[src/rtl/led_seq_ctrl.sv]
// led_seq_ctrl: step-rate prescaler and pattern/step sequencer for the
// 16-LED pattern datapath. It produces {pat_sel, step} for the downstream
// pattern ROM, together with step_tick, frame_done and blank. Every output
// is registered.
//
// Build option: define LED_SEQ_REVERSE_EN to add the dir input. With dir=1
// the sequence steps downward. When the macro is undefined the design has no
// dir port and steps upward only.
module led_seq_ctrl #(
   parameter int unsigned FAST_DIV = 11,  // clocks per step when speed=0
   parameter int unsigned SLOW_DIV = 41,  // clocks per step when speed=1
   parameter int unsigned NUM_PAT  = 6,   // number of patterns (1..8)
   parameter int unsigned PAT0_LEN = 16,  // steps in pattern 0
   parameter int unsigned PAT_LEN  = 8    // steps in patterns 1..NUM_PAT-1
) (
   input  logic       clk,
   input  logic       rst,
   input  logic       speed,
   input  logic       en,
   input  logic       pause,
   input  logic       auto_cycle,
   input  logic       next_pat,
`ifdef LED_SEQ_REVERSE_EN
   input  logic       dir,
`endif
   output logic [2:0] pat_sel,
   output logic [3:0] step,
   output logic       step_tick,
   output logic       frame_done,
   output logic       blank
);

   localparam logic [1:0] ST_OFF   = 2'd0;
   localparam logic [1:0] ST_RUN   = 2'd1;
   localparam logic [1:0] ST_PAUSE = 2'd2;

   // The prescaler counts 0..DIV-1, so it compares against DIV-1.
   localparam logic [15:0] FAST_TOP = 16'(FAST_DIV - 1);
   localparam logic [15:0] SLOW_TOP = 16'(SLOW_DIV - 1);

   // Index of the last step of pattern p.
   function automatic logic [3:0] last_step(input logic [2:0] p);
      return (p == 3'd0) ? 4'(PAT0_LEN - 1) : 4'(PAT_LEN - 1);
   endfunction

   // Pattern index after p, wrapping at NUM_PAT.
   function automatic logic [2:0] pat_inc(input logic [2:0] p);
      return (p == 3'(NUM_PAT - 1)) ? 3'd0 : p + 3'd1;
   endfunction

   logic [1:0]  state_q, state_d;
   logic [2:0]  pat_q, pat_d;
   logic [3:0]  step_q, step_d;
   logic [15:0] cnt_q, cnt_d;
   logic        speed_q;
   logic        tick_q, tick_d;
   logic        fd_q, fd_d;
   logic        blank_q, blank_d;

   logic        step_down;
   logic        speed_chg;
   logic [15:0] cnt_top;
   logic [2:0]  adv_pat;
   logic [3:0]  adv_step;
   logic        adv_wrap;

`ifdef LED_SEQ_REVERSE_EN
   assign step_down = dir;
`else
   assign step_down = 1'b0;
`endif

   // A speed change restarts the prescaler with the new divider.
   assign speed_chg = (speed != speed_q);
   assign cnt_top   = speed_q ? SLOW_TOP : FAST_TOP;

   // Where a prescaler tick would move the sequence from its current position.
   always_comb begin
      adv_pat  = pat_q;
      adv_step = step_q;
      adv_wrap = 1'b0;
      if (step_down) begin
         if (step_q != 4'd0) begin
            adv_step = step_q - 4'd1;
         end else begin
            adv_wrap = 1'b1;
            if (auto_cycle) begin
               adv_pat = pat_inc(pat_q);
            end
            // Downward wrap lands on the last step of the resulting pattern.
            adv_step = last_step(adv_pat);
         end
      end else begin
         if (step_q < last_step(pat_q)) begin
            adv_step = step_q + 4'd1;
         end else begin
            adv_wrap = 1'b1;
            adv_step = 4'd0;
            if (auto_cycle) begin
               adv_pat = pat_inc(pat_q);
            end
         end
      end
   end

   // Next-state logic: en=0 beats next_pat, next_pat beats pause and ticks,
   // and pause beats a tick (the counter is simply held).
   always_comb begin
      state_d = state_q;
      pat_d   = pat_q;
      step_d  = step_q;
      cnt_d   = cnt_q;
      tick_d  = 1'b0;
      fd_d    = 1'b0;
      case (state_q)
         ST_RUN, ST_PAUSE: begin
            if (!en) begin
               state_d = ST_OFF;
               pat_d   = 3'd0;
               step_d  = 4'd0;
               cnt_d   = 16'd0;
            end else if (next_pat) begin
               pat_d   = pat_inc(pat_q);
               step_d  = 4'd0;
               cnt_d   = 16'd0;
               tick_d  = 1'b1;
               state_d = pause ? ST_PAUSE : ST_RUN;
            end else if (pause) begin
               state_d = ST_PAUSE;
            end else if (state_q == ST_PAUSE) begin
               // Release: the counter stays frozen this cycle and resumes
               // counting in the first RUN cycle.
               state_d = ST_RUN;
            end else if (!speed_chg) begin
               if (cnt_q == cnt_top) begin
                  cnt_d  = 16'd0;
                  pat_d  = adv_pat;
                  step_d = adv_step;
                  fd_d   = adv_wrap;
                  tick_d = 1'b1;
               end else begin
                  cnt_d = cnt_q + 16'd1;
               end
            end
         end
         default: begin
            // OFF (and any unused encoding): parked at pattern 0, step 0.
            state_d = en ? ST_RUN : ST_OFF;
            pat_d   = 3'd0;
            step_d  = 4'd0;
            cnt_d   = 16'd0;
         end
      endcase
      // A change of the registered speed always restarts the count.
      if (speed_chg) begin
         cnt_d = 16'd0;
      end
      blank_d = (state_d == ST_OFF);
   end

   // State, prescaler and output registers with synchronous reset.
   always_ff @(posedge clk) begin
      if (rst) begin
         state_q <= ST_OFF;
         pat_q   <= 3'd0;
         step_q  <= 4'd0;
         cnt_q   <= 16'd0;
         speed_q <= 1'b0;
         tick_q  <= 1'b0;
         fd_q    <= 1'b0;
         blank_q <= 1'b1;
      end else begin
         state_q <= state_d;
         pat_q   <= pat_d;
         step_q  <= step_d;
         cnt_q   <= cnt_d;
         speed_q <= speed;
         tick_q  <= tick_d;
         fd_q    <= fd_d;
         blank_q <= blank_d;
      end
   end

   assign pat_sel    = pat_q;
   assign step       = step_q;
   assign step_tick  = tick_q;
   assign frame_done = fd_q;
   assign blank      = blank_q;

endmodule
[config.mk]
export PLATFORM = ihp-sg13g2
export DESIGN_NAME = led_seq_ctrl
export DESIGN_NICKNAME = d
export VERILOG_FILES = /design/src/rtl/led_seq_ctrl.sv
export SDC_FILE = /design/constraint.sdc
export NUM_CORES = 1
export LEC_CHECK = 0
export BUFFER_PORTS_ARGS = -buffer_cell sg13g2_buf_2
export CAP_MARGIN = 20
export CORE_AREA = 22 22 96 92
export DETAILED_ROUTE_END_ITERATION = 10
export DIE_AREA = 0 0 118 114
export MAX_ROUTING_LAYER = Metal4
export PLACE_DENSITY_LB_ADDON = 0.05
export SYNTH_ARGS = -nofsm -noshare
export SYNTH_HDL_FRONTEND = slang
export SYNTH_SLANG_ARGS = --single-unit
[constraint.sdc]
create_clock -name clk -period 1.3 [get_ports clk]
set_input_delay 0.26 -clock clk [delete_from_list [all_inputs] [get_ports clk]]
set_output_delay 0.26 -clock clk [all_outputs]
set_load 0.005 [all_outputs]
==> results_dict.tcl, run 1 <==
set metrics [dict create \
    antenna_found_initial 0 \
    rsz0062_at_grt "yes" \
    hp-class "in2reg" \
    drive_above_1_share_pct 17.5 \
    powerDensity_nw_per_um2 512 \
    power_frac_comb_pct 2.5 \
    finClkSkew_ns 0.00333 \
    synth_area_leaders "dfrbpq_1 (52%), xor2_1 (7.4%), nor2_1 (5.0%), nand2_1 (3.4%), nand3_1 (3.0%)" \
    synth_warnings 1 \
    syn_avg_cell_area_sq_um 17.3 \
    netlist.area_leader.share_pct 51.6 \
    worst-path-max-fanout 5 \
    die_area_sq_um 13500 \
    arrival_ns 1.37 \
    cts_tree "done" \
    die_x_microns 118 \
    timing.fmax_mhz 785 \
    fin_crit_sh_pct 98.0 \
    rrSetupSlack_ns 0.03 \
    clock_latency_ns 0.21 \
    critPathLaunchType "register" \
    p_sw_share_pct 13.6 \
    pre_cts_ws_ns -0.0711 \
    post-dp-hpwl_microns 3380 \
    grt-ovfl-total 0 \
    first_global_vias 1298 \
    core_sq_um 5030 \
    drt_pass1_iterations 4 \
    p_switching_mw 0.235 \
    gr-usage-all-layers_pct 6.90 \
    cts_buffer_depth 2 \
    vias_per_cell 5.37 \
    layout.nets 234 \
    postRouteAntennaNets 0 \
    cts.sink_count 29 \
    die_y_microns 114 \
    initial_core_util_pct 54.7 \
    row_count 18 \
    hold_viol_final 0 \
    vias 1225 \
    syn_area_sq_um 2750 \
    slew_viol_final 0 \
    drv_fanout 0 \
    wl_per_cell_microns 19.9 \
    routabilityCongestion 0.599 \
    syn-instance-count 159 \
    portBuffers 16 \
    drtIter0Drc 67 \
    grt_pass1_wl_microns 7210 \
    clk_pin_slew_ns 0.03 \
    tightest_slew_ns 0.227 \
    min_path_cells 2 \
    p_leak_nw 120 \
    ff2ff_path_depth 6 \
    area_growth_syn_to_layout_pct 22.1 \
    worstPathRequired_ns 1.39 \
    r2r_start "cnt_q[8]" \
    hold_start "rst" \
    ioPinCount 17 \
    cts_hold_buf 0 \
    ir_drop_mv 3.56 \
    status "completed" \
    min_period_ns 1.27 \
    n_antenna_cell 0 \
    setup_violations 0 \
    whs_endpoint "speed_q" \
    p_clk_share_pct 27.0 \
    worst-setup-path-type "reg2reg" \
    remaining_drc_errors 0 \
    synth_top_area_cell "dfrbpq_1" \
    yosysUniqueCellTypes 30 \
    synth_seq_cells 29 \
    cts-buffers-inserted 9 \
    synth-seq-area-share_pct 51.6 \
    htreeDepth 3 \
    reg2reg_to "pat_sel[1]" \
    utilization_pct 66.8 \
    internal_power_mw 1.49 \
    end_kind "register" \
    grt_max_degree 9 \
    setup_ws_ns 0.0263 \
    taps 0 \
    slew_headroom_pct 91.0 \
    wl_microns 4530 \
    cts-root-buf "buf_4" \
    sequentialPowerShare_pct 70.5 \
    cap_violations 0 \
]
-- placed cells by master, fill, tap and decap left out, types with 3 or more instances in the layout --
cell type	synthesis	final
xor2_1	14	14
buf_1	0	12
tiehi	1	29
inv_1	3	6
nand3b_1	4	4
or4_1	3	3
buf_2	2	19
nor2b_1	4	4
nor2_1	19	19
nor3_1	5	5
dfrbpq_1	29	25
and2_1	7	7
nand2b_1	6	6
o21ai_1	6	6
a21oi_1	6	6
nand3_1	9	9
nand4_1	4	4
xnor2_1	4	4
nand2_1	13	13
dfrbpq_2	0	4
buf_4	2	11
-- cell usage after synthesis --
cell type and instances:
nand3_1 9, xnor2_1 4, nor2_1 19, nor4_1 3, tiehi 1, nor3_1 5
nor2b_2 1, or4_1 3, xor2_1 14, nor2b_1 4, and4_1 1, dfrbpq_1 29
or4_2 1, and2_1 7, a22oi_1 2, nand2b_1 6, inv_1 3, nor3_2 2
and3_1 2, buf_4 2, a21oi_1 6, or3_1 1, o21ai_1 6, and4_2 1
nand3b_1 4, or2_1 2, nand4_1 4, nand2_1 13, buf_2 2, mux2_1 2
-- stage by stage --
stage	hold slack [ns]	area (sq um)	TNS, ns	std cells	total power, mW
2_1_floorplan	0.305	2960	0	187	1.25
3_3_place_gp	0.319	3150	0	211	1.27
3_5_place_dp	0.329	3150	-0.433	211	1.27
4_1_cts	0.167	3300	0	223	1.74
5_1_grt	0.158	3360	-0.0603	228	1.78
6_report	0.173	3360	0	228	1.72
-- cells by family (layout without fill, tap and decap cells) --
kind of cell	Yosys count	in the layout	share of synthesized area (%)
multiplexers	2	2	1.32
XOR/XNOR	18	18	9.49
flip-flops	29	29	51.6
other	1	29	0.264
AND/OR/NAND/NOR	88	88	30.3
buffers and inverters	7	48	2.31
AO/OA/AOI/OAI	14	14	4.74
-- how the worst max path moves through the flow --
stage,startpoint,end,cells past startpoint
3_3_place_gp,speed,step[2],8
3_5_place_dp,speed,step[2],8
4_1_cts,cnt_q[11],step[2],7
5_1_grt,cnt_q[8],pat_sel[1],6
6_report,cnt_q[8],pat_sel[1],6
2_1_floorplan,speed,step[3],6
-- repair_timing --
item / CTS / global route
resized for setup: 0 / 9
setup endpoints to repair: 0 / 9
setup buffers: 0 / 5
-- metal layers --
metal | wire (microns) | vias up | track usage [%] | part of all wire [%]
Metal2 | 2390 | 529 | 12.4 | 53
Metal3 | 2010 | 16 | 7.91 | 44
Metal1 | - | 680 | - | -
Metal4 | 128 | 0 | 0 | 2.8
Metal5 | 0 | - | - | 0
-- area by class of cell --
cell class	count	area, sq um
tie	29	210
clock buffer	9	131
fill	250	1670
sequential	29	1430
multi-input combinational	122	1270
timing repair buffer	33	288
clock inverter	3	16.3
inverter	3	16.3
-- critical path, stage by stage (launching register included) --
cell      delay, ns
dfrbpq_2       0.18
or4_1          0.21
nor3_2         0.13
nand4_1        0.14
buf_2          0.13
o21ai_1        0.17
mux2_1         0.19
-- sequential cells by signal (all words and copies together), names as in the netlist --
name        flops
state_q         2
blank           1
step_tick       1
step            4
pat_sel         3
cnt_q          16
frame_done      1
speed_q         1
-- power by group through the flow --
| stage | clock [mW] | sequential (mW) | combinational (mW) |
|---|---|---|---|
| final | 0.464 | 1.21 | 0.0434 |
| after global routing | 0.522 | 1.21 | 0.0484 |
| after CTS | 0.487 | 1.21 | 0.0414 |
| after detailed placement | 0 | 1.23 | 0.0410 |
| after global placement | 0 | 1.23 | 0.0408 |
| after floorplan | 0 | 1.23 | 0.0258 |
(Power assumes the default switching activity.)
==> run 2: changes to the inputs <==
--- a/config.mk
+++ b/config.mk
@@ -5,11 +5,12 @@
 export SDC_FILE = /design/constraint.sdc
 export NUM_CORES = 1
 export LEC_CHECK = 0
+export ABC_AREA = 1
 export BUFFER_PORTS_ARGS = -buffer_cell sg13g2_buf_2
 export CAP_MARGIN = 20
-export CORE_AREA = 22 22 96 92
+export CORE_AREA = 22 22 95 91
 export DETAILED_ROUTE_END_ITERATION = 10
-export DIE_AREA = 0 0 118 114
+export DIE_AREA = 0 0 117 113
 export MAX_ROUTING_LAYER = Metal4
 export PLACE_DENSITY_LB_ADDON = 0.05
 export SYNTH_ARGS = -nofsm -noshare
==> results_dict.tcl, run 2 <==
set metrics [dict create \
    routabilityCongestion 0.626 \
    netlist.area_leader.share_pct 53.8 \
    fin_crit_sh_pct 104 \
    final-seq-area_sq_um 1430 \
    dr_wl_metal3_microns 1950 \
    clk_pin_slew_ns 0.04 \
    drt-metal2-wl_microns 2880 \
    synth_warnings 1 \
    drive_above_1_share_pct 26.3 \
    slew_headroom_pct 93.3 \
    wl_metal4_microns 187 \
    setup_ws_ns -0.0506 \
    crit_end "cnt_q[12]" \
    tightest_slew_ns 0.168 \
    power_frac_comb_pct 2.7 \
    dp_cells 240 \
    htreeDepth 3 \
    drtIter0Drc 91 \
    yosysUniqueCellTypes 23 \
    p_switching_mw 0.245 \
    syn_area_sq_um 2640 \
    clock_latency_ns 0.22 \
    postRouteAntennaNets 0 \
    syn_avg_cell_area_sq_um 15.1 \
    synth-seq-area-share_pct 53.8 \
    internal_power_mw 1.49 \
    ir_drop_mv 3.75 \
    worstPathRequired_ns 1.41 \
    initial_core_util_pct 53.5 \
    p_clk_share_pct 27.2 \
    core_sq_um 4930 \
    synth_top_cells_by_count "inv_1 (30), dfrbpq_1 (29), nor2_1 (28)" \
    multi_input_area_sq_um 1190 \
    fin_setup_tns_ns -0.141 \
    finalNonFillerCells 274 \
    p_sw_share_pct 14.1 \
    arrival_ns 1.46 \
    slew_viol_final 0 \
    whs_ns 0.165 \
    cp_slowest_cell "dfrbpq_2" \
    cts_tree "done" \
    cts-root-buf "buf_4" \
    area_growth_syn_to_layout_pct 37.3 \
    post-dp-hpwl_microns 3650 \
    status "finished with violations" \
    drt_pass1_iterations 4 \
    die_y_microns 113 \
    final_common_cell "buf_1" \
    rrSetupSlack_ns -0.05 \
    path_common_cell "nor3_2" \
    drv_fanout 0 \
    mostFrequentLayoutCells "buf_1 (39), inv_1 (30), tiehi (29), dfrbpq_1 (24), nor2_1 (21)" \
    crit_path_start "state_q[0]" \
    reg2reg_to "cnt_q[12]" \
    grt-ovfl-total 0 \
    critPathLaunchType "register" \
    syn-instance-count 175 \
    path_cells "inv_4, a21oi_2, nand4_1, nor3_2, nand4_1, nor3_2, buf_1, and2_2, buf_1, nor3_2" \
    n_fill_cell 240 \
    highest_layer "Metal4" \
    synth_area_leaders "dfrbpq_1 (54%), nor2_1 (7.7%), inv_1 (6.2%), nand2_1 (5.8%), nor3_1 (4.8%)" \
    first_global_vias 1416 \
    ff2ff_path_depth 10 \
    worst-path-max-fanout 4 \
    antenna_found_initial 0 \
    vias_per_cell 5.06 \
    p_leak_nw 97.3 \
    synth_seq_cells 29 \
    layout.nets 280 \
    ioPinCount 17 \
    hp-class "in2reg" \
    cts-buffers-inserted 9 \
    grt_max_degree 9 \
    setup_violations 4 \
    die_area_sq_um 13200 \
    violations "negative setup slack" \
    cts_buffer_depth 2 \
    synth_top_area_cell "dfrbpq_1" \
    finClkSkew_ns 0.00267 \
    n_antenna_cell 0 \
    cap_violations 0 \
    cts.sink_count 29 \
    largest_register "cnt_q" \
    remaining_drc_errors 0 \
    vias 1387 \
    timing.fmax_mhz 740 \
    largest_reg_flops 16 \
    synth_ff_type "dfrbpq_1" \
    portBuffers 16 \
    taps 0 \
    row_count 18 \
    yosysMostFrequentCell "inv_1" \
    worst-setup-path-type "reg2reg" \
    sequentialPowerShare_pct 70.1 \
    gr-usage-all-layers_pct 7.89 \
    min_period_ns 1.35 \
    hold_viol_final 0 \
    die_x_microns 117 \
    powerDensity_nw_per_um2 478 \
    wl_per_cell_microns 18.3 \
    finalPower_mw 1.73 \
    wl_microns 5020 \
    rsz0062_at_grt "yes" \
    grt_pass1_wl_microns 8150 \
    r2r_start "state_q[0]" \
    cpPeakStageDelay_ns 0.20 \
    cts_hold_buf 0 \
    end_kind "register" \
]
## run 2: power by group through the flow
| stage | combinational [mW] | sequential, mW | clock (mW) |
|---|---|---|---|
| finish | 0.0461 | 1.22 | 0.471 |
| global route | 0.0526 | 1.21 | 0.526 |
| CTS | 0.0428 | 1.21 | 0.485 |
| detailed placement | 0.0420 | 1.23 | 0 |
| global placement | 0.0408 | 1.23 | 0 |
| floorplan | 0.0255 | 1.23 | 0 |
## run 2: logic make-up after synthesis
family	Yosys count	share of synthesized area [%]
other	1	0.275
xor gates and xnor gates	5	2.75
DFF	29	53.8
AOI/OAI and AO/OA	17	6.25
and+or+nand+nor	92	30.3
buffers and inverters	31	6.60
## run 2: final cells by class
| type | count | area share, % |
|---|---|---|
| flip-flops and latches | 29 | 39.5 |
| inverters | 31 | 4.96 |
| clock buffers | 9 | 3.61 |
| repair buffers | 59 | 13.0 |
| multi-input cells | 114 | 32.7 |
| clock inverters | 3 | 0.451 |
| tie cells | 29 | 5.81 |
## run 2: worst min path at each step
stage / from / endpoint / slack, ns / cells past startpoint
3_3_place_gp: step[2] / step[2] / 0.29 / 2
5_1_grt: rst / speed_q / 0.15 / 2
6_report: rst / speed_q / 0.16 / 2
4_1_cts: rst / speed_q / 0.16 / 2
3_5_place_dp: step[2] / step[2] / 0.29 / 2
2_1_floorplan: cnt_q[4] / cnt_q[4] / 0.28 / 2
## run 2: critical path, delay by kind of cell (launching register included)
kind            cells  cell delay (ns)
buf+inv             3             0.22
flops               1             0.20
simple gates        6             0.75
compound gates      1             0.07
## run 2: timing repair
item | 4_1_cts | 5_1_grt
endpoints found under the setup margin | 7 | 17
pin swaps | 2 | 16
gates resized for setup | 6 | 32
setup buffers | 19 | 10
## run 2: per-stage QoR
stage | util (%) | setup WS (ns) | area, sq um
2_1_floorplan | - | -0.0458 | 2840
4_1_cts | 70.1 | 0.000858 | 3460
6_report | 73.5 | -0.0506 | 3620
3_5_place_dp | 63.8 | -0.102 | 3150
5_1_grt | 73.5 | -0.134 | 3620
3_3_place_gp | 63.8 | -0.0478 | 3150
## run 2: routing by layer
metal / global-route usage, % / up-vias
Metal3: 7.92 / 42
Metal2: 15.7 / 584
Metal5: - / -
Metal4: 0 / 0
Metal1: - / 761
==> run 3: changes to the inputs <==
--- a/config.mk
+++ b/config.mk
@@ -8,9 +8,9 @@
 export ABC_AREA = 1
 export BUFFER_PORTS_ARGS = -buffer_cell sg13g2_buf_2
 export CAP_MARGIN = 20
-export CORE_AREA = 22 22 95 91
+export CORE_AREA = 22 22 104 99
 export DETAILED_ROUTE_END_ITERATION = 10
-export DIE_AREA = 0 0 117 113
+export DIE_AREA = 0 0 126 121
 export MAX_ROUTING_LAYER = Metal4
 export PLACE_DENSITY_LB_ADDON = 0.05
 export SYNTH_ARGS = -nofsm -noshare
==> results_dict.tcl, run 3 (synthesis results as in run 2) <==
set metrics [dict create \
    slew_headroom_pct 93.7 \
    layout.nets 278 \
    remaining_drc_errors 0 \
    whs_ns 0.158 \
    utilization_pct 58.5 \
    ir_drop_mv 2.41 \
    arrival_ns 1.43 \
    hold_viol_final 0 \
    routabilityCongestion 0.636 \
    gr-usage-all-layers_pct 6.51 \
    largest_register "cnt_q" \
    final_area_sq_um 3610 \
    finalPower_mw 1.74 \
    final_common_cell "buf_1" \
    hp-class "in2reg" \
    rsz0062_at_grt "yes" \
    finClkSkew_ns 0.00156 \
    slew_viol_final 0 \
    n_fill_cell 353 \
    antenna_found_initial 0 \
    drv_fanout 0 \
    pre_cts_ws_ns -0.120 \
    finalNonFillerCells 272 \
    cts-root-buf "buf_4" \
    cpPeakStageDelay_ns 0.19 \
    drive_above_1_share_pct 25.0 \
    placed_area_sq_um 3140 \
    n_antenna_cell 0 \
    first_global_vias 1376 \
    die_area_sq_um 15200 \
    cp_slowest_cell "dfrbpq_2" \
    core_sq_um 6170 \
    worstPathRequired_ns 1.40 \
    dp_cells 239 \
    worst-path-max-fanout 5 \
    p_leak_nw 172 \
    critPathLaunchType "register" \
    largest_reg_flops 16 \
    clk_pin_slew_ns 0.04 \
    vias 1377 \
    taps 0 \
    htreeDepth 3 \
    setup_ws_ns -0.0237 \
    wl_microns 4980 \
    drtIter0Drc 54 \
    grt_pass1_wl_microns 7680 \
    cap_violations 0 \
    cts_hold_buf 0 \
    end_kind "register" \
    tightest_slew_ns 0.157 \
    postRouteAntennaNets 0 \
    initial_core_util_pct 42.8 \
    violations "negative setup slack" \
    die_x_microns 126 \
    cts.sink_count 29 \
    post-dp-hpwl_microns 3560 \
    mostFrequentLayoutCells "buf_1 (35), inv_1 (31), tiehi (29), dfrbpq_1 (23), nor2_1 (22)" \
    drt_pass1_iterations 4 \
    setup_violations 2 \
    grt-ovfl-total 0 \
    clock_latency_ns 0.22 \
    path_common_cell "buf_1" \
    vias_per_cell 5.06 \
    die_y_microns 121 \
    area_growth_syn_to_layout_pct 36.6 \
    cts-buffers-inserted 9 \
    timing.fmax_mhz 755 \
    final-seq-area_sq_um 1430 \
    path_cells "buf_2, buf_8, nand3b_1, o21ai_1, nand3_1, nor2_2, nand4_1, buf_1, nand2_2, buf_1, xnor2_1, nor2_1" \
    fin_setup_tns_ns -0.0422 \
    grt_max_degree 9 \
    min_period_ns 1.32 \
    ioPinCount 17 \
    multi_input_area_sq_um 1170 \
    cts_tree "done" \
    row_count 20 \
    wl_per_cell_microns 18.3 \
    cts_buffer_depth 2 \
    worst-setup-path-type "reg2reg" \
    powerDensity_nw_per_um2 482 \
    status "finished with violations" \
    portBuffers 16 \
    fin_crit_sh_pct 102 \
]
[run 3: final timing paths]
kind,slack (ns),depth (start not counted),to,start
setup / recovery,-0.02,12,pat_sel[0],cnt_q[1]
hold / removal,0.16,2,speed_q,rst
setup reg to reg,-0.02,12,pat_sel[0],cnt_q[1]
hold reg to reg,0.32,2,step[2],step[2]
[run 3: timing repair]
action / 4_1_cts / 5_1_grt
resized for setup: 7 / 29
endpoints found under the setup margin: 5 / 15
pin swaps: 4 / 10
cloned: 0 / 0
setup buffers: 14 / 11
[run 3: layout make-up]
class | instances | share of cell area (%)
Sequential cell | 29 | 39.7
Multi-Input combinational cell | 114 | 32.3
Timing Repair Buffer | 57 | 13.1
Tie cell | 29 | 5.84
Inverter | 31 | 4.93
Clock buffer | 9 | 3.62
Clock inverter | 3 | 0.453
[run 3: per-layer routing]
layer / wire length (microns) / share of wire (%) / vias up / GRT usage (%)
Metal2: 2800 / 56 / 592 / 12.5
Metal5: 0 / 0 / - / -
Metal4: 182 / 3.7 / 0 / 0
Metal3: 2000 / 40 / 25 / 6.91
Metal1: - / - / 760 / -
[run 3: where the power goes]
part	total, mW	switching [mW]	internal [mW]
Clock	0.476	0.216	0.259
Combinational	0.0482	0.0306	0.0176
Sequential	1.22	0.00357	1.21
Total	1.74	0.250	1.49
[run 3: worst max-delay path, delay by kind of cell (launching register included)]
kind,cells,cell delay [ns]
buf+inv,4,0.35
simple gates,6,0.52
xor+xnor,1,0.08
flops,1,0.19
compound gates,1,0.06
